[config.mk]
export PLATFORM = ihp-sg13g2
export DESIGN_NAME = usb_spi_responder
export DESIGN_NICKNAME = d
export VERILOG_FILES = /design/src/rtl/usb_spi_responder.sv
export SDC_FILE = /design/constraint.sdc
export NUM_CORES = 1
export LEC_CHECK = 0
export ABC_AREA = 1
export BUFFER_PORTS_ARGS = -buffer_cell sg13g2_buf_4
export CORE_ASPECT_RATIO = 0.6
export CORE_MARGIN = 20
export CORE_UTILIZATION = 63
export CTS_CLUSTER_DIAMETER = 30
export DETAILED_ROUTE_END_ITERATION = 10
export PLACE_DENSITY_LB_ADDON = 0.1
export SYNTH_ARGS = -nofsm -noshare
export SYNTH_HDL_FRONTEND = slang
export SYNTH_SLANG_ARGS = --single-unit
[constraint.sdc]
create_clock -name Clk -period 1.8 [get_ports Clk]
set_input_delay 0.09 -clock Clk [delete_from_list [all_inputs] [get_ports Clk]]
set_output_delay 0.09 -clock Clk [all_outputs]
set_load 0.05 [all_outputs]
[src/rtl/usb_spi_responder.sv]
// Cycle-based MAX3421E SPI slave model: command/data framing, 32x8 register file, HIRQ/HIEN and INT pin.
// Optional build macro USB_SPI_AUTOINC_EN: post-increment the register address after every DATA byte.
module usb_spi_responder #(
  parameter int         SYNC_STAGES    = 2,
  parameter logic [7:0] REVISION_VAL   = 8'h13,
  parameter bit         INT_ACTIVE_LOW = 1'b0
) (
  input  logic       Clk,
  input  logic       reset_rtl_0,
  input  logic       usb_spi_sclk,
  input  logic       usb_spi_ss,
  input  logic       usb_spi_mosi,
  output logic       usb_spi_miso,
  input  logic       gpio_usb_rst_tri_o,
  output logic       gpio_usb_int_tri_i,
  input  logic [7:0] irq_set
);

  localparam logic [4:0] REG_REVISION = 5'd18;
  localparam logic [4:0] REG_HIRQ     = 5'd25;
  localparam logic [4:0] REG_HIEN     = 5'd26;

  typedef enum logic [1:0] {IDLE, CMD, DATA} state_t;

  logic rst;
  assign rst = reset_rtl_0 | ~gpio_usb_rst_tri_o;

  logic [SYNC_STAGES-1:0] sclk_sync, ss_sync, mosi_sync;
  logic sclk_d, ss_d;
  logic sclk_s, ss_s, mosi_s;
  logic sclk_rise, sclk_fall, ss_rise, ss_fall;

  assign sclk_s    = sclk_sync[SYNC_STAGES-1];
  assign ss_s      = ss_sync[SYNC_STAGES-1];
  assign mosi_s    = mosi_sync[SYNC_STAGES-1];
  assign sclk_rise = sclk_s & ~sclk_d;
  assign sclk_fall = ~sclk_s & sclk_d;
  assign ss_rise   = ss_s & ~ss_d;
  assign ss_fall   = ~ss_s & ss_d;

  // SS idles high so a reset never fabricates a select edge.
  // NOTE: every clocked block uses non-blocking assignments so all flops see pre-edge values.
  always_ff @(posedge Clk) begin
    if (rst) begin
      sclk_sync <= '0;
      ss_sync   <= '1;
      mosi_sync <= '0;
      sclk_d    <= 1'b0;
      ss_d      <= 1'b1;
    end else begin
      sclk_sync <= {sclk_sync[SYNC_STAGES-2:0], usb_spi_sclk};
      ss_sync   <= {ss_sync[SYNC_STAGES-2:0], usb_spi_ss};
      mosi_sync <= {mosi_sync[SYNC_STAGES-2:0], usb_spi_mosi};
      sclk_d    <= sclk_s;
      ss_d      <= ss_s;
    end
  end

  state_t     state;
  logic [2:0] bit_cnt;
  logic [7:0] rx, tx;
  logic [4:0] addr;
  logic       dir_wr;
  logic       skip_fall;
  logic [7:0] regs [32];

  logic [7:0] rx_next, w1c_mask, cmd_rd, data_rd;
  logic [4:0] next_addr;
  logic       byte_done, wr_en;

  // NOTE: every signal driven here gets a value on every path, so no latch is inferred.
  always_comb begin
    rx_next   = {rx[6:0], mosi_s};
    byte_done = (state != IDLE) && sclk_rise && (bit_cnt == 3'd7);
    wr_en     = byte_done && (state == DATA) && dir_wr;
    w1c_mask  = (wr_en && addr == REG_HIRQ) ? rx_next : 8'h00;
`ifdef USB_SPI_AUTOINC_EN
    next_addr = addr + 5'd1;
`else
    next_addr = addr;
`endif
    cmd_rd    = regs[rx_next[7:3]];
    data_rd   = regs[next_addr];
  end

  // A byte load on the 8th rising edge already presents the next MSB, so the following fall must not shift.
  always_ff @(posedge Clk) begin
    if (rst) begin
      state        <= IDLE;
      bit_cnt      <= 3'd0;
      rx           <= 8'h00;
      tx           <= 8'h00;
      addr         <= 5'd0;
      dir_wr       <= 1'b0;
      skip_fall    <= 1'b0;
      usb_spi_miso <= 1'b0;
    end else begin
      case (state)
        IDLE: begin
          usb_spi_miso <= 1'b0;
          if (ss_fall) begin
            tx           <= regs[REG_HIRQ];
            usb_spi_miso <= regs[REG_HIRQ][7];
            bit_cnt      <= 3'd0;
            skip_fall    <= 1'b0;
            state        <= CMD;
          end
        end
        default: begin
          if (sclk_rise) begin
            rx      <= rx_next;
            bit_cnt <= bit_cnt + 3'd1;
            if (byte_done) begin
              bit_cnt <= 3'd0;
              if (state == CMD) begin
                addr   <= rx_next[7:3];
                dir_wr <= rx_next[1];
                state  <= DATA;
                if (!rx_next[1]) begin
                  tx           <= cmd_rd;
                  usb_spi_miso <= cmd_rd[7];
                  skip_fall    <= 1'b1;
                end
              end else begin
                addr <= next_addr;
                if (!dir_wr) begin
                  tx           <= data_rd;
                  usb_spi_miso <= data_rd[7];
                  skip_fall    <= 1'b1;
                end
              end
            end
          end else if (sclk_fall) begin
            if (skip_fall) begin
              skip_fall <= 1'b0;
            end else begin
              tx           <= {tx[6:0], 1'b0};
              usb_spi_miso <= tx[6];
            end
          end
          // Placed last so a byte completing in the same cycle still commits before the abort.
          if (ss_rise) begin
            state        <= IDLE;
            usb_spi_miso <= 1'b0;
          end
        end
      endcase
    end
  end

  // NOTE: the register file is reset explicitly because its post-reset contents are visible to firmware.
  always_ff @(posedge Clk) begin
    if (rst) begin
      for (int i = 0; i < 32; i++) begin
        regs[i] <= (i == 18) ? REVISION_VAL : 8'h00;
      end
    end else begin
      if (wr_en && addr != REG_REVISION && addr != REG_HIRQ) begin
        regs[addr] <= rx_next;
      end
      regs[REG_HIRQ] <= (regs[REG_HIRQ] & ~w1c_mask) | irq_set;
    end
  end

  logic int_raw;
  assign int_raw = |(regs[REG_HIRQ] & regs[REG_HIEN]);

  always_ff @(posedge Clk) begin
    if (rst) begin
      gpio_usb_int_tri_i <= INT_ACTIVE_LOW;
    end else begin
      gpio_usb_int_tri_i <= int_raw ^ INT_ACTIVE_LOW;
    end
  end

endmodule

[ihp-sg13g2_excerpts/config.mk]
# Some lines of ihp-sg13g2/config.mk
# The design's config.mk overrides what is set with ?=.
export DONT_USE_CELLS += \
sg13g2_lgcp_1 \
sg13g2_sighold \
sg13g2_slgcp_1 \
sg13g2_dfrbp_2
export CORE_MARGIN ?= 17.5
export PLACE_DENSITY ?= 0.65
export MIN_ROUTING_LAYER    ?= Metal2
export MAX_ROUTING_LAYER    ?= Metal5
[ihp-sg13g2_excerpts/tech.lef]
# Some lines of ihp-sg13g2/lef/sg13g2_tech.lef
LAYER Metal1
  TYPE ROUTING ;
  DIRECTION HORIZONTAL ;
  PITCH 0.42 ;
  WIDTH 0.16 ;
END Metal1
LAYER Metal2
  TYPE ROUTING ;
  DIRECTION VERTICAL ;
  PITCH 0.48 ;
  WIDTH 0.20 ;
END Metal2
LAYER Metal3
  TYPE ROUTING ;
  DIRECTION HORIZONTAL ;
  PITCH 0.42 ;
  WIDTH 0.20 ;
END Metal3
LAYER Metal4
  TYPE ROUTING ;
  DIRECTION VERTICAL ;
  PITCH 0.48 ;
  WIDTH 0.20 ;
END Metal4
LAYER Metal5
  TYPE ROUTING ;
  DIRECTION HORIZONTAL ;
  PITCH 0.42 ;
  WIDTH 0.20 ;
END Metal5
# Some lines of ihp-sg13g2/lef/sg13g2_stdcell.lef
SITE CoreSite
  CLASS CORE ;
  SIZE 0.48 BY 3.78 ;
END CoreSite
[ihp-sg13g2_excerpts/setRC.tcl]
# Some lines of ihp-sg13g2/setRC.tcl
# Resistance in kohm and capacitance in pF, per um of wire. Final timing uses extracted values instead.
set_layer_rc -layer Metal2 -resistance 2.53519E-03 -capacitance 1.69121E-04
set_layer_rc -layer Metal3 -resistance 1.54329E-03 -capacitance 1.82832E-04
set_layer_rc -layer Metal4 -resistance 6.31424E-04 -capacitance 1.66454E-04
set_layer_rc -layer Metal5 -resistance 6.84051E-04 -capacitance 8.57431E-05
set_wire_rc -signal -resistance 2.07259E-03 -capacitance 1.73072E-04
set_wire_rc -clock -resistance 2.48603E-03 -capacitance 1.44812E-04
[ihp-sg13g2_excerpts/cells.lib]
/* Excerpt of the cell library that the flow read, with its values unchanged. It holds, for a
   selection of cell families, the type with the most total area after synthesis of run 1. Some
   cells of the worst setup path after synthesis of run 1 are included. Delay tables are given for
   some arcs of that path, cut to the rows and columns near its slews and loads. Everything else is
   left out. */
/* ihp-sg13g2/lib/sg13g2_stdcell_typ_1p20V_25C.lib */
library (sg13g2_stdcell_typ_1p20V_25C) {
  delay_model : table_lookup;
  capacitive_load_unit (1,pf);
  leakage_power_unit : "1pW";
  time_unit : "1ns";
  voltage_unit : "1V";
  nom_temperature : 25;
  nom_voltage : 1.2;
  operating_conditions (sg13g2_stdcell_typ_1p20V_25C) {
    process : 1;
    temperature : 25;
    voltage : 1.2;
  }
  lu_table_template (TIMING_DELAY_7x7ds1) {
    variable_1 : input_net_transition;
    variable_2 : total_output_net_capacitance;
  }
  cell (sg13g2_a21oi_1) {
    area : 9.072;
    cell_leakage_power : 114.477;
    pin (Y) {
      direction : "output";
      function : "!((A1*A2)+B1)";
    }
    pin (A1) {
      direction : "input";
      capacitance : 0.00301392;
      rise_capacitance : 0.00298592;
      fall_capacitance : 0.00304192;
    }
    pin (A2) {
      direction : "input";
      capacitance : 0.00304949;
      rise_capacitance : 0.00309582;
      fall_capacitance : 0.00300316;
    }
    pin (B1) {
      direction : "input";
      capacitance : 0.00287829;
      rise_capacitance : 0.0029488;
      fall_capacitance : 0.00280779;
    }
  }
  cell (sg13g2_buf_2) {
    area : 9.072;
    pin (X) {
      direction : "output";
      function : "A";
      timing () {
        related_pin : "A";
        timing_sense : positive_unate;
        timing_type : combinational;
        cell_rise (TIMING_DELAY_7x7ds1) {
          index_1 ("0.0186, 0.0966");
          index_2 ("0.001, 0.0468, 0.078");
          values ( \
            "0.0560683, 0.126202, 0.169967", \
            "0.0935084, 0.164723, 0.20844" \
          );
        }
      }
    }
    pin (A) {
      direction : "input";
      capacitance : 0.00261926;
      rise_capacitance : 0.002663;
      fall_capacitance : 0.00257552;
    }
  }
  cell (sg13g2_buf_4) {
    area : 14.5152;
    pin (X) {
      direction : "output";
      function : "A";
      timing () {
        related_pin : "A";
        timing_sense : positive_unate;
        timing_type : combinational;
        cell_fall (TIMING_DELAY_7x7ds1) {
          index_1 ("0.0186, 0.0966");
          index_2 ("0.001, 0.0936");
          values ( \
            "0.0624446, 0.126646", \
            "0.0998451, 0.165055" \
          );
        }
      }
    }
    pin (A) {
      direction : "input";
      capacitance : 0.00370215;
      rise_capacitance : 0.0038592;
      fall_capacitance : 0.00354511;
    }
  }
  cell (sg13g2_dfrbpq_1) {
    area : 48.9888;
    cell_leakage_power : 510.516;
    pin (Q) {
      direction : "output";
      function : "IQ";
      timing () {
        related_pin : "CLK";
        timing_sense : non_unate;
        timing_type : rising_edge;
        cell_rise (TIMING_DELAY_7x7ds1) {
          index_1 ("0.0186, 0.0966");
          index_2 ("0.001, 0.0234");
          values ( \
            "0.156312, 0.221556", \
            "0.193883, 0.259702" \
          );
        }
      }
    }
    pin (CLK) {
      direction : "input";
      capacitance : 0.00276968;
      rise_capacitance : 0.00296935;
      fall_capacitance : 0.00253673;
    }
    pin (D) {
      direction : "input";
      capacitance : 0.00141962;
      rise_capacitance : 0.00140953;
      fall_capacitance : 0.00142972;
    }
    pin (RESET_B) {
      direction : "input";
      capacitance : 0.00508666;
      rise_capacitance : 0.00509659;
      fall_capacitance : 0.00507838;
    }
    ff (IQ,IQN) {
      clear : "RESET_B'";
      clocked_on : "CLK";
      next_state : "D";
    }
  }
  cell (sg13g2_nand2_1) {
    area : 7.2576;
    cell_leakage_power : 81.2456;
    pin (Y) {
      direction : "output";
      function : "!(A*B)";
    }
    pin (A) {
      direction : "input";
      capacitance : 0.00288593;
      rise_capacitance : 0.00292764;
      fall_capacitance : 0.00284422;
    }
    pin (B) {
      direction : "input";
      capacitance : 0.00297812;
      rise_capacitance : 0.00309603;
      fall_capacitance : 0.0028602;
    }
  }
  cell (sg13g2_nand2_2) {
    area : 10.8864;
    pin (Y) {
      direction : "output";
      function : "!(A*B)";
      timing () {
        related_pin : "B";
        timing_sense : negative_unate;
        timing_type : combinational;
        cell_fall (TIMING_DELAY_7x7ds1) {
          index_1 ("0.0186, 0.0966");
          index_2 ("0.001, 0.0468, 0.078");
          values ( \
            "0.0335398, 0.133185, 0.199677", \
            "0.0573555, 0.170153, 0.237361" \
          );
        }
      }
    }
    pin (A) {
      direction : "input";
      capacitance : 0.00559162;
      rise_capacitance : 0.00568422;
      fall_capacitance : 0.00549903;
    }
    pin (B) {
      direction : "input";
      capacitance : 0.00571313;
      rise_capacitance : 0.00595231;
      fall_capacitance : 0.00547395;
    }
  }
  cell (sg13g2_nor2_2) {
    area : 10.8864;
    pin (Y) {
      direction : "output";
      function : "!(A+B)";
      timing () {
        related_pin : "A";
        timing_sense : negative_unate;
        timing_type : combinational;
        cell_rise (TIMING_DELAY_7x7ds1) {
          index_1 ("0.0186, 0.0966");
          index_2 ("0.001, 0.0234");
          values ( \
            "0.0393946, 0.106203", \
            "0.0627281, 0.136898" \
          );
        }
      }
    }
    pin (A) {
      direction : "input";
      capacitance : 0.00580332;
      rise_capacitance : 0.0057576;
      fall_capacitance : 0.00584904;
    }
    pin (B) {
      direction : "input";
      capacitance : 0.00560432;
      rise_capacitance : 0.00575112;
      fall_capacitance : 0.00545751;
    }
  }
  cell (sg13g2_nor3_2) {
    area : 16.3296;
    pin (Y) {
      direction : "output";
      function : "!(A+B+C)";
      timing () {
        related_pin : "C";
        timing_sense : negative_unate;
        timing_type : combinational;
        cell_rise (TIMING_DELAY_7x7ds1) {
          index_1 ("0.0186, 0.0966, 0.174");
          index_2 ("0.001, 0.0468");
          values ( \
            "0.0462979, 0.253526", \
            "0.0695274, 0.282839", \
            "0.0837911, 0.313448" \
          );
        }
      }
    }
    pin (A) {
      direction : "input";
      capacitance : 0.00575969;
      rise_capacitance : 0.00569391;
      fall_capacitance : 0.00582547;
    }
    pin (B) {
      direction : "input";
      capacitance : 0.0057518;
      rise_capacitance : 0.00575015;
      fall_capacitance : 0.00575344;
    }
    pin (C) {
      direction : "input";
      capacitance : 0.00557185;
      rise_capacitance : 0.00574315;
      fall_capacitance : 0.00540054;
    }
  }
  cell (sg13g2_o21ai_1) {
    area : 9.072;
    cell_leakage_power : 126.64;
    pin (Y) {
      direction : "output";
      function : "!((A1+A2)*B1)";
      timing () {
        related_pin : "A2";
        timing_sense : negative_unate;
        timing_type : combinational;
        cell_rise (TIMING_DELAY_7x7ds1) {
          index_1 ("0.0186, 0.0966");
          index_2 ("0.001, 0.0234");
          values ( \
            "0.0584838, 0.216364", \
            "0.0878974, 0.251992" \
          );
        }
      }
    }
    pin (A1) {
      direction : "input";
      capacitance : 0.00337155;
      rise_capacitance : 0.00346418;
      fall_capacitance : 0.00327892;
    }
    pin (A2) {
      direction : "input";
      capacitance : 0.0033406;
      rise_capacitance : 0.00352754;
      fall_capacitance : 0.00315366;
    }
    pin (B1) {
      direction : "input";
      capacitance : 0.00320963;
      rise_capacitance : 0.00329962;
      fall_capacitance : 0.00311964;
    }
  }
}
---- Use of the excerpt's cells after synthesis of run 1 ----
cells by type
  library cell      count  area (µm²)
  dfrbpq_1          294    14402.7
  nand2_1           579    4202.2
  o21ai_1           423    3837.5
  a21oi_1           188    1705.5
  buf_2             97     880.0
  buf_4             9      130.6
  nor2_2            8      87.1
  nand2_2           6      65.3
  nor3_2            1      16.3
  other types (17)  823    6108.8
  all cells         2428   31436.0

---- Slew, load and delay along the worst setup path after synthesis of run 1 ----
No wires, ideal clock.
start of the path
  path type ............................... reg-to-reg
  launch clock arrival .................... 0.0000 ns
arcs
  library cell  arc       edges         input transition (ns)  load capacitance (pF)  arc delay (ns)  output arrival (ns)
  dfrbpq_1      CLK to Q  rise to rise  0.0000                 0.0149                 0.1877          0.1877
  nor2_1        B to Y    rise to fall  0.0704                 0.0084                 0.0587          0.2464
  nor2_2        A to Y    fall to rise  0.0441                 0.0087                 0.0708          0.3172
  buf_8         A to X    rise to rise  0.0586                 0.0230                 0.0839          0.4011
  nand2_2       B to Y    rise to fall  0.0268                 0.0113                 0.0587          0.4598
  nor3_2        C to Y    fall to rise  0.0507                 0.0058                 0.0780          0.5379
  nand3_1       A to Y    rise to fall  0.0776                 0.0109                 0.1273          0.6652
  nor2_2        B to Y    fall to rise  0.1192                 0.0231                 0.1402          0.8055
  nand2_1       A to Y    rise to fall  0.1238                 0.0036                 0.0712          0.8766
  buf_4         A to X    fall to fall  0.0516                 0.0240                 0.0943          0.9710
  o21ai_1       A2 to Y   fall to rise  0.0341                 0.0027                 0.0761          1.0471
  buf_2         A to X    rise to rise  0.0714                 0.0282                 0.1235          1.1706
  o21ai_1       A2 to Y   rise to fall  0.0691                 0.0014                 0.0563          1.2270
at the end point
  arrival ................................. 1.2270 ns
  data required time ...................... 1.6779 ns
  path slack .............................. 0.4509 ns

==> results_dict.tcl, run 1 <==
set metrics [dict create \
    outcome "complete, but fails checks" \
    violations "max-fanout violations, negative setup slack" \
    hp-start "reset_rtl_0" \
    vdd_ir_drop_max_uv 26460 \
    ios 16 \
    area_delta_synth_final_pct 27.49 \
    p_total_w 0.02104 \
    p_switching_w 0.003379 \
    fin_crit_sh 1.038 \
    p_clk_frac 0.565 \
    fillers 1888 \
    worstPathRequired_ps 1990 \
    grt_util_all_layers 0.1715 \
    synth.avg_cell_area_um2 12.95 \
    switching_share 0.1606 \
    end_kind "register" \
    die_x_um 328.4 \
    port_buffers 15 \
    finalHoldViolCount 0 \
    synth.distinct_cells 26 \
    grt_max_degree 17 \
    tightest_slew_ps 455.2 \
    clock_sinks 294 \
    first_iter_violations 1854 \
    cp.arrival_ps 2060 \
    grt.overflow.total 0 \
    max_clock_freq_ghz 0.5354 \
    setup.worst_path.class "register to register" \
    ff2ff_setup_slack_ps -70 \
    yosysTopAreaCell "dfrbpq_1" \
    dieArea_um2 69960 \
    num_vias 19130 \
    synth_top_area_share 0.4582 \
    synthFlopType "dfrbpq_1" \
    num_rows 45 \
    postLayoutCoreUtil 0.8181 \
    cts_made_buffers 83 \
    clk_pin_slew_ps 20 \
    core_um2 48990 \
    setup-tns-final_ps -113.1 \
    ys_warn_count 1 \
    diodes 0 \
    fin_skew_ps 7.113 \
    grt_setup_unrepaired "true" \
    dp_hpwl_um 67510 \
    p_seq_frac 0.422 \
    rr_endpoint "tx[4]" \
    fin_ws_ps -67.78 \
    gp_congestion 0.6095 \
    p_int_w 0.01766 \
    drv_fanout 1 \
    synth-seq-cells 294 \
    synthMuxAreaShare 0 \
    yosysMostFrequentCell "nand2_1" \
    synthCells 2428 \
    yosys.area_share.simple 0.2514 \
    cts_tree "done" \
    slew_violations 0 \
    p_per_area_nw_per_um2 525.1 \
    grt_pass1_vias 18130 \
    initial_core_util 0.6417 \
    min_period_ps 1868 \
    cp_max_fo 8 \
    h-tree-depth 4 \
    syn-cell-area_um2 31440 \
    maxCapViolCount 0 \
    synth-xor-area-share 0 \
    layout-drive-gt1-share 0.09206 \
    hp-class "input port to register" \
    wl_um 94580 \
    p_leak_nw 867.0 \
    drc 0 \
    seq_area_frac_synth 0.4582 \
    rr_worst_depth 11 \
    routed_via_density 6.382 \
    clkLatencyLatePin_ps 320 \
    synth_compound_area_frac 0.1797 \
    startpoint_type "register" \
    die_y_um 213.0 \
    grt_pass1_wl_um 135700 \
    hold_end "ss_sync[0]" \
    nNetsFinal 2951 \
    min_path_cells 4 \
    slew_headroom 0.8185 \
    synthTopCellsByCount "579 x nand2_1, 423 x o21ai_1, 294 x dfrbpq_1" \
    tap_cells 0 \
    dr.pass1.iters 5 \
    antenna_found_initial 0 \
    setup_viol 5 \
    synthTopCellsByArea "dfrbpq_1 46%, nand2_1 13%, o21ai_1 12%, nand3_1 8.1%, a21oi_1 5.4%" \
    combPwrFrac 0.013 \
    ant_nets 0 \
    cts_root_buffer "buf_16" \
    synth_comb_area_leader "simple AND/OR/NAND/NOR gates" \
    wire_per_inst_um 31.55 \
    clockBufferDepth 3 \
]
placed cells by master, fill, tap and decap left out, types with 4 or more instances in the layout:
cell	n
nand2_1	575
o21ai_1	423
inv_1	300
tiehi	294
dfrbpq_1	289
nand3_1	282
buf_1	235
a21oi_1	188
buf_16	99
nor2_1	76
buf_2	64
buf_4	33
buf_8	30
nor2b_1	18
nor2_2	13
nand2b_1	12
inv_2	12
dlygate4sd3_1	11
nand2_2	10
inv_4	8
a22oi_1	7
dfrbpq_2	5
nor3_1	4
how the worst max path moves through the flow:
stage | startpoint | endpoint | depth (start not counted) | slack, ps
CTS | sclk_sync[1] | regs[24][6] | 11 | 5
floorplan | state[0] | regs[15][1] | 12 | 450
global route | register | tx[4] | 11 | -80
detailed placement | register | tx[4] | 13 | -2
finish | register | tx[4] | 11 | -70
global placement | register | tx[1] | 10 | -20
cell families after synthesis:
group           Yosys count
compound gates          620
buf+inv                 515
flops                   294
other cells               1
simple gates            998
per-stage QoR:
step	hold slack, ps	worst slack [ps]	area, um^2	std cells
detailed placement	244.7	-2.068	34270	2813
global placement	244.9	-18.70	34270	2813
floorplan	180.1	450.9	33560	2721
CTS	105.3	4.531	39620	2975
global route	108.2	-80.05	40080	2998
finish	146.6	-67.78	40080	2998
cell type report:
cell class	count	area, um^2	share of cell area
inverter	290	1591	0.03970
clock buffer	116	4892	0.1221
timing repair buffer	356	3251	0.08113
tie	294	2134	0.05324
sequential	294	14410	0.3596
multi-input combinational	1618	13580	0.3389
clock inverter	30	215.9	0.005387
flip-flops by register name (all words and copies together), names as in the netlist, named ones only:
register,flops
addr,5
bit_cnt,3
dir_wr,1
gpio_usb_int_tri_i,1
mosi_sync,2
regs,248
rx,7
sclk_d,1
sclk_sync,2
skip_fall,1
ss_d,1
ss_sync,2
state,2
tx,7
usb_spi_miso,1
power by group through the flow:
stage          registers (W)  clock network, W  logic [W]
2_1_floorplan        0.00893                 0   0.000168
3_3_place_gp         0.00895                 0   0.000212
3_5_place_dp         0.00895                 0   0.000216
4_1_cts              0.00888            0.0118   0.000238
5_1_grt              0.00888            0.0121   0.000302
6_report             0.00888            0.0119   0.000278
what timing repair did:
item	in CTS	in global routing
gates resized for setup	5	74
hold buffers	11	0
setup buffers	5	23
endpoints found under the setup margin	17	222
pin swaps	2	15
hold endpoints to repair	11	0
gates cloned	0	0
layer usage:
metal / up-vias / wire, um / global-route usage
Metal1: 8862 / - / -
Metal2: 8731 / 37320 / 0.3536
Metal3: 1412 / 47010 / 0.3164
Metal4: 128 / 8117 / 0.009655
Metal5: - / 2131 / 0.008711
worst max-delay path, cell delays in order (launching register included):
cell and delay (ps):
dfrbpq_1 280, buf_1 230, buf_1 240, a21oi_1 160, o21ai_1 100, nand3_1 220, nor2b_1 130, nor2_1 70
nor2_1 40, nand2_1 50, nand3_1 130, a21oi_1 90
Power figures use the tool's default switching activity.
==> inputs of run 2 (changes only) <==
==> constraint.sdc (replaced) <==
create_clock -name Clk -period 1.8 [get_ports Clk]
set_input_delay 0.18 -clock Clk [delete_from_list [all_inputs] [get_ports Clk]]
set_output_delay 0.18 -clock Clk [all_outputs]
set_load 0.05 [all_outputs]
==> results_dict.tcl, run 2 (synthesized netlist as in run 1, its figures left out) <==
set metrics [dict create \
    p_leak_nw 888.7 \
    clockBufferDepth 3 \
    routed_via_density 6.440 \
    cp_max_fo 6 \
    dr.pass1.iters 5 \
    grt_pass1_vias 17900 \
    max_stage_delay_ps 220 \
    setup_viol 2 \
    postLayoutCoreUtil 0.8021 \
    outcome "complete, but fails checks" \
    tap_cells 0 \
    crit_slowest_cell "nand3_1" \
    setup.worst_path.class "register to register" \
    gp_congestion 0.5815 \
    maxCapViolCount 0 \
    grt_setup_unrepaired "true" \
    end_kind "register" \
    cts_tree "done" \
    port_buffers 15 \
    ios 16 \
    cts_made_buffers 81 \
    dp_hpwl_um 68480 \
    dp_slack_ps -42.30 \
    fin_crit_sh 1.002 \
    finalHoldViolCount 0 \
    core_um2 48990 \
    die_y_um 213.0 \
    fin_skew_ps 11.95 \
    drv_fanout 1 \
    dr_wl_metal4_um 8937 \
    vdd_ir_drop_max_uv 17790 \
    tightest_slew_ps 460.9 \
    worstPathRequired_ps 1980 \
    startpoint_type "register" \
    grt_max_degree 17 \
    cp_num_buf_inv 3 \
    grt.overflow.total 0 \
    antenna_found_initial 0 \
    clkLatencyLatePin_ps 310 \
    die_x_um 328.4 \
    min_period_ps 1803 \
    h-tree-depth 4 \
    nNetsFinal 2950 \
    dieArea_um2 69960 \
    slew_violations 0 \
    num_rows 45 \
    top_regs "regs: 248 flops, rx: 7 flops, tx: 7 flops" \
    drc 0 \
    wl_metal2_um 36320 \
    fin_ws_ps -3.422 \
    largest_register_ffs 248 \
    cts_root_buffer "buf_16" \
    clock_sinks 294 \
    p_per_area_nw_per_um2 492.4 \
    max_clock_freq_ghz 0.5545 \
    setup-tns-final_ps -3.864 \
    layout-drive-gt1-share 0.09463 \
    initial_core_util 0.6417 \
    area_delta_synth_final_pct 25.00 \
    crit_chain "nor2_1, nor2_2, nand2_2, nor3_2, nand3_1, nor2_2, buf_2, nand2_2, buf_8, o21ai_1, buf_2, o21ai_1" \
    violations "max-fanout violations, negative setup slack" \
    clk_pin_slew_ps 20 \
    hp-class "input port to register" \
    cp.arrival_ps 1980 \
    diodes 0 \
    cp_top_family "simple AND/OR/NAND/NOR gates" \
    grt_pass1_wl_um 134900 \
    fillers 1968 \
    grt_util_all_layers 0.1697 \
    final_cell_mix "570 x nand2_1, 423 x o21ai_1, 297 x inv_1" \
    slew_headroom 0.8162 \
    num_vias 19190 \
    wire_per_inst_um 31.65 \
    layout_commonest_cell "nand2_1" \
    ant_nets 0 \
    regMostFlops "regs" \
    first_iter_violations 1726 \
    wl_um 94310 \
    routed-wl-metal3_um 46970 \
]
==> run 2: cell types whose count changed in the layout (fill, tap and decap cells not counted), sizes merged <==
| cell | before | now |
|---|---|---|
| buf | 461 | 448 |
| dlygate4sd3 | 11 | 2 |
| inv | 320 | 324 |
==> run 2: layout make-up <==
| class | count | area (um^2) | area share |
|---|---|---|---|
| Inverter | 290 | 1588 | 0.04040 |
| Tie cell | 294 | 2134 | 0.05430 |
| Clock buffer | 93 | 4044 | 0.1029 |
| Multi-Input combinational cell | 1618 | 13600 | 0.3462 |
| Timing Repair Buffer | 357 | 3246 | 0.08260 |
| Clock inverter | 34 | 268.5 | 0.006833 |
| Sequential cell | 294 | 14410 | 0.3668 |
==> run 2: through the flow <==
stage	power (W)	hold WS (ps)	cells	cell area [um^2]
floorplan	0.009103	246.4	2721	33560
global placement	0.009165	249.6	2827	34490
detailed placement	0.009170	261.2	2827	34490
CTS	0.01923	6.859	2960	38900
global route	0.01961	1.783	2980	39300
finish	0.01935	41.83	2980	39300
==> run 2: per-layer routing <==
layer   global-route usage  share of wire  vias to the layer above
Metal4            0.005756          0.095                      149
Metal5            0.005286          0.022                        -
Metal1                   -              -                     8817
Metal3              0.3186           0.50                     1538
Metal2              0.3507           0.39                     8688
==> run 2: path summary, 6_finish.rpt <==
check	cells after the start	to	start	slack, ps
hold / removal	3	regs[25][1]	irq_set[1]	40
hold reg to reg	1	mosi_sync[1]	mosi_sync[0]	260
setup reg to reg	12	regs[23][7]	state[1]	-3
setup / recovery	12	regs[23][7]	state[1]	-3
==> run 2: what timing repair did <==
item | 4_1_cts | 5_1_grt
hold endpoints to repair | 2 | 0
endpoints found under the setup margin | 31 | 238
resized for setup | 4 | 60
setup buffers | 4 | 20
pin swaps | 2 | 18
hold buffers | 2 | 0
==> run 2: tightest hold or removal path, delay by kind of cell <==
kind | cells | cell delay (ps)
buffers and inverters | 2 | 90
AO/OA/AOI/OAI | 1 | 50
==> run 2: power breakdown <==
part / switching [W] / internal, W / total, W
clock network: 0.00293 / 0.00728 / 0.0102
logic: 0.000199 / 0.0000634 / 0.000262
registers: 0.0000161 / 0.00887 / 0.00888
==> inputs of run 3 (changes only) <==
- CELL_PAD_IN_SITES_DETAIL_PLACEMENT: not set -> 1
- CELL_PAD_IN_SITES_GLOBAL_PLACEMENT: not set -> 1
- CORE_UTILIZATION: 63 -> 49
==> results_dict.tcl, run 3 (synthesized netlist as in run 1, its figures left out) <==
set metrics [dict create \
    outcome "complete, but fails checks" \
    violations "max-fanout violations, negative setup slack" \
    top_usage_layer "Metal2" \
    gp_congestion 0.5539 \
    die_x_um 367.0 \
    fillers 4382 \
    grt_pass1_vias 19000 \
    cp_num_buf_inv 4 \
    wl_um 114500 \
    grt_pass1_wl_um 158200 \
    cp_common_cell "nand2_2" \
    startpoint "sclk_sync[1]" \
    routed_via_density 6.399 \
    max_stage_delay_ps 230 \
    dieArea_um2 86680 \
    use_metal2 0.3513 \
    clock_sinks 294 \
    regMostFlops "regs" \
    dp_hpwl_um 80660 \
    slew_headroom 0.8055 \
    nNetsFinal 2970 \
    ios 16 \
    core_um2 62920 \
    dp_slack_ps -85.26 \
    multi_input_area_um2 13600 \
    num_vias 19280 \
    setup_viol 36 \
    hp-start "irq_set[1]" \
    tap_cells 0 \
    crit_slowest_cell "buf_1" \
    metal3_usage 0.3070 \
    r2r_start "sclk_sync[1]" \
    maxCapViolCount 0 \
    cts_made_buffers 88 \
    port_buffers 15 \
    initial_core_util 0.4996 \
    fin_ws_ps -70.49 \
    fin_crit_sh 1.039 \
    area_delta_synth_final_pct 28.72 \
    tightest_slew_ps 487.7 \
    clkLatencyLatePin_ps 330 \
    startpoint_type "register" \
    grt.overflow.total 0 \
    clk_pin_slew_ps 20 \
    cts_tree "done" \
    first_iter_violations 1819 \
    layout-drive-gt1-share 0.1069 \
    fin_skew_ps 16.07 \
    min_period_ps 1870 \
    clockBufferDepth 3 \
    gr-usage-metal4 0.003609 \
    die_y_um 236.2 \
    cp_max_fo 8 \
    p_leak_nw 1318 \
    slew_violations 0 \
    layout_commonest_cell "nand2_1" \
    finalHoldViolCount 0 \
    cp_top_family "simple AND/OR/NAND/NOR gates" \
    ant_nets 0 \
    end_kind "register" \
    antenna_found_initial 0 \
    cts_root_buffer "buf_16" \
    wire_per_inst_um 37.99 \
    dr.pass1.iters 5 \
    design_area_um2 40460 \
    setup.worst_path.class "register to register" \
    largest_register_ffs 248 \
    placed_area_um2 34840 \
    grt_util_all_layers 0.1652 \
    h-tree-depth 4 \
    worstPathRequired_ps 2000 \
    final_cell_mix "575 x nand2_1, 423 x o21ai_1, 300 x inv_1" \
    num_rows 51 \
    worst_hold_slack_ps 47.85 \
    setup-tns-final_ps -999.2 \
    cp.arrival_ps 2070 \
    p_per_area_nw_per_um2 518.0 \
    grt_max_degree 17 \
    top_regs "regs: 248 flops, rx: 7 flops, tx: 7 flops" \
    crit_chain "nand2_2, nor2_2, nand2_2, nor3_2, nand3_1, buf_4, nor2_2, buf_1, nand2_2, buf_8, o21ai_1, buf_1, o21ai_1" \
    drv_fanout 1 \
    diodes 0 \
    drc 0 \
    seqCellArea_um2 14420 \
    hp-class "input port to register" \
    max_clock_freq_ghz 0.5346 \
    vdd_ir_drop_max_uv 11740 \
]
==> run 3: changes by cell type in the layout (fill, tap and decap cells not counted), moves of 2 or more <==
cell	change
inv_4	-5
buf_1	-15
dlygate4sd3_1	+4
inv_1	+3
buf_16	+15
nor2_1	-2
buf_8	+18
nor2_2	+2
buf_4	+8
nand2_2	-5
inv_2	+6
nand2_1	+5
==> run 3: path summary, 6_finish.rpt <==
path	endpoint	cells past startpoint	slack, ps
hold / removal	regs[25][1]	3	50
setup / recovery	regs[19][2]	13	-70
hold reg to reg	ss_sync[1]	1	280
setup reg to reg	regs[19][2]	13	-70
==> run 3: layout make-up <==
cell class,count,share of cell area
flip-flops and latches,294,0.3562
tie cells,294,0.05273
clock inverters,38,0.006726
inverters,290,0.03928
clock buffers,109,0.1173
repair buffers,370,0.09170
multi-input cells,1618,0.3360
==> run 3: metal layers <==
| layer | part of all wire | vias up | routed length [um] |
|---|---|---|---|
| Metal5 | 0.0096 | - | 1103 |
| Metal4 | 0.064 | 64 | 7314 |
| Metal3 | 0.50 | 1080 | 57040 |
| Metal2 | 0.43 | 9254 | 49010 |
| Metal1 | - | 8882 | - |
==> run 3: worst min-delay path, stage by stage <==
cell	delay, ps
buf_4	60
inv_1	30
a21oi_1	60
==> run 3: what timing repair did <==
action,4_1_cts,5_1_grt
hold endpoints to repair,6,0
gates resized for setup,4,65
hold buffers,6,0
setup buffers,3,20
endpoints found under the setup margin,8,245
pin swaps,0,26
==> run 3: stage by stage <==
step | std cells | util | total power (W)
6_report | 3013 | 0.6431 | 0.02096
5_1_grt | 3013 | 0.6431 | 0.02124
4_1_cts | 2993 | 0.6355 | 0.02081
3_5_place_dp | 2837 | 0.5537 | 0.009188
3_3_place_gp | 2837 | 0.5537 | 0.009182
2_1_floorplan | 2721 | - | 0.009103
==> run 3: power breakdown <==
part	switching (W)	total [W]	internal (W)
registers	0.0000166	0.00888	0.00887
clock network	0.00327	0.0118	0.00851
logic	0.000222	0.000295	0.0000726
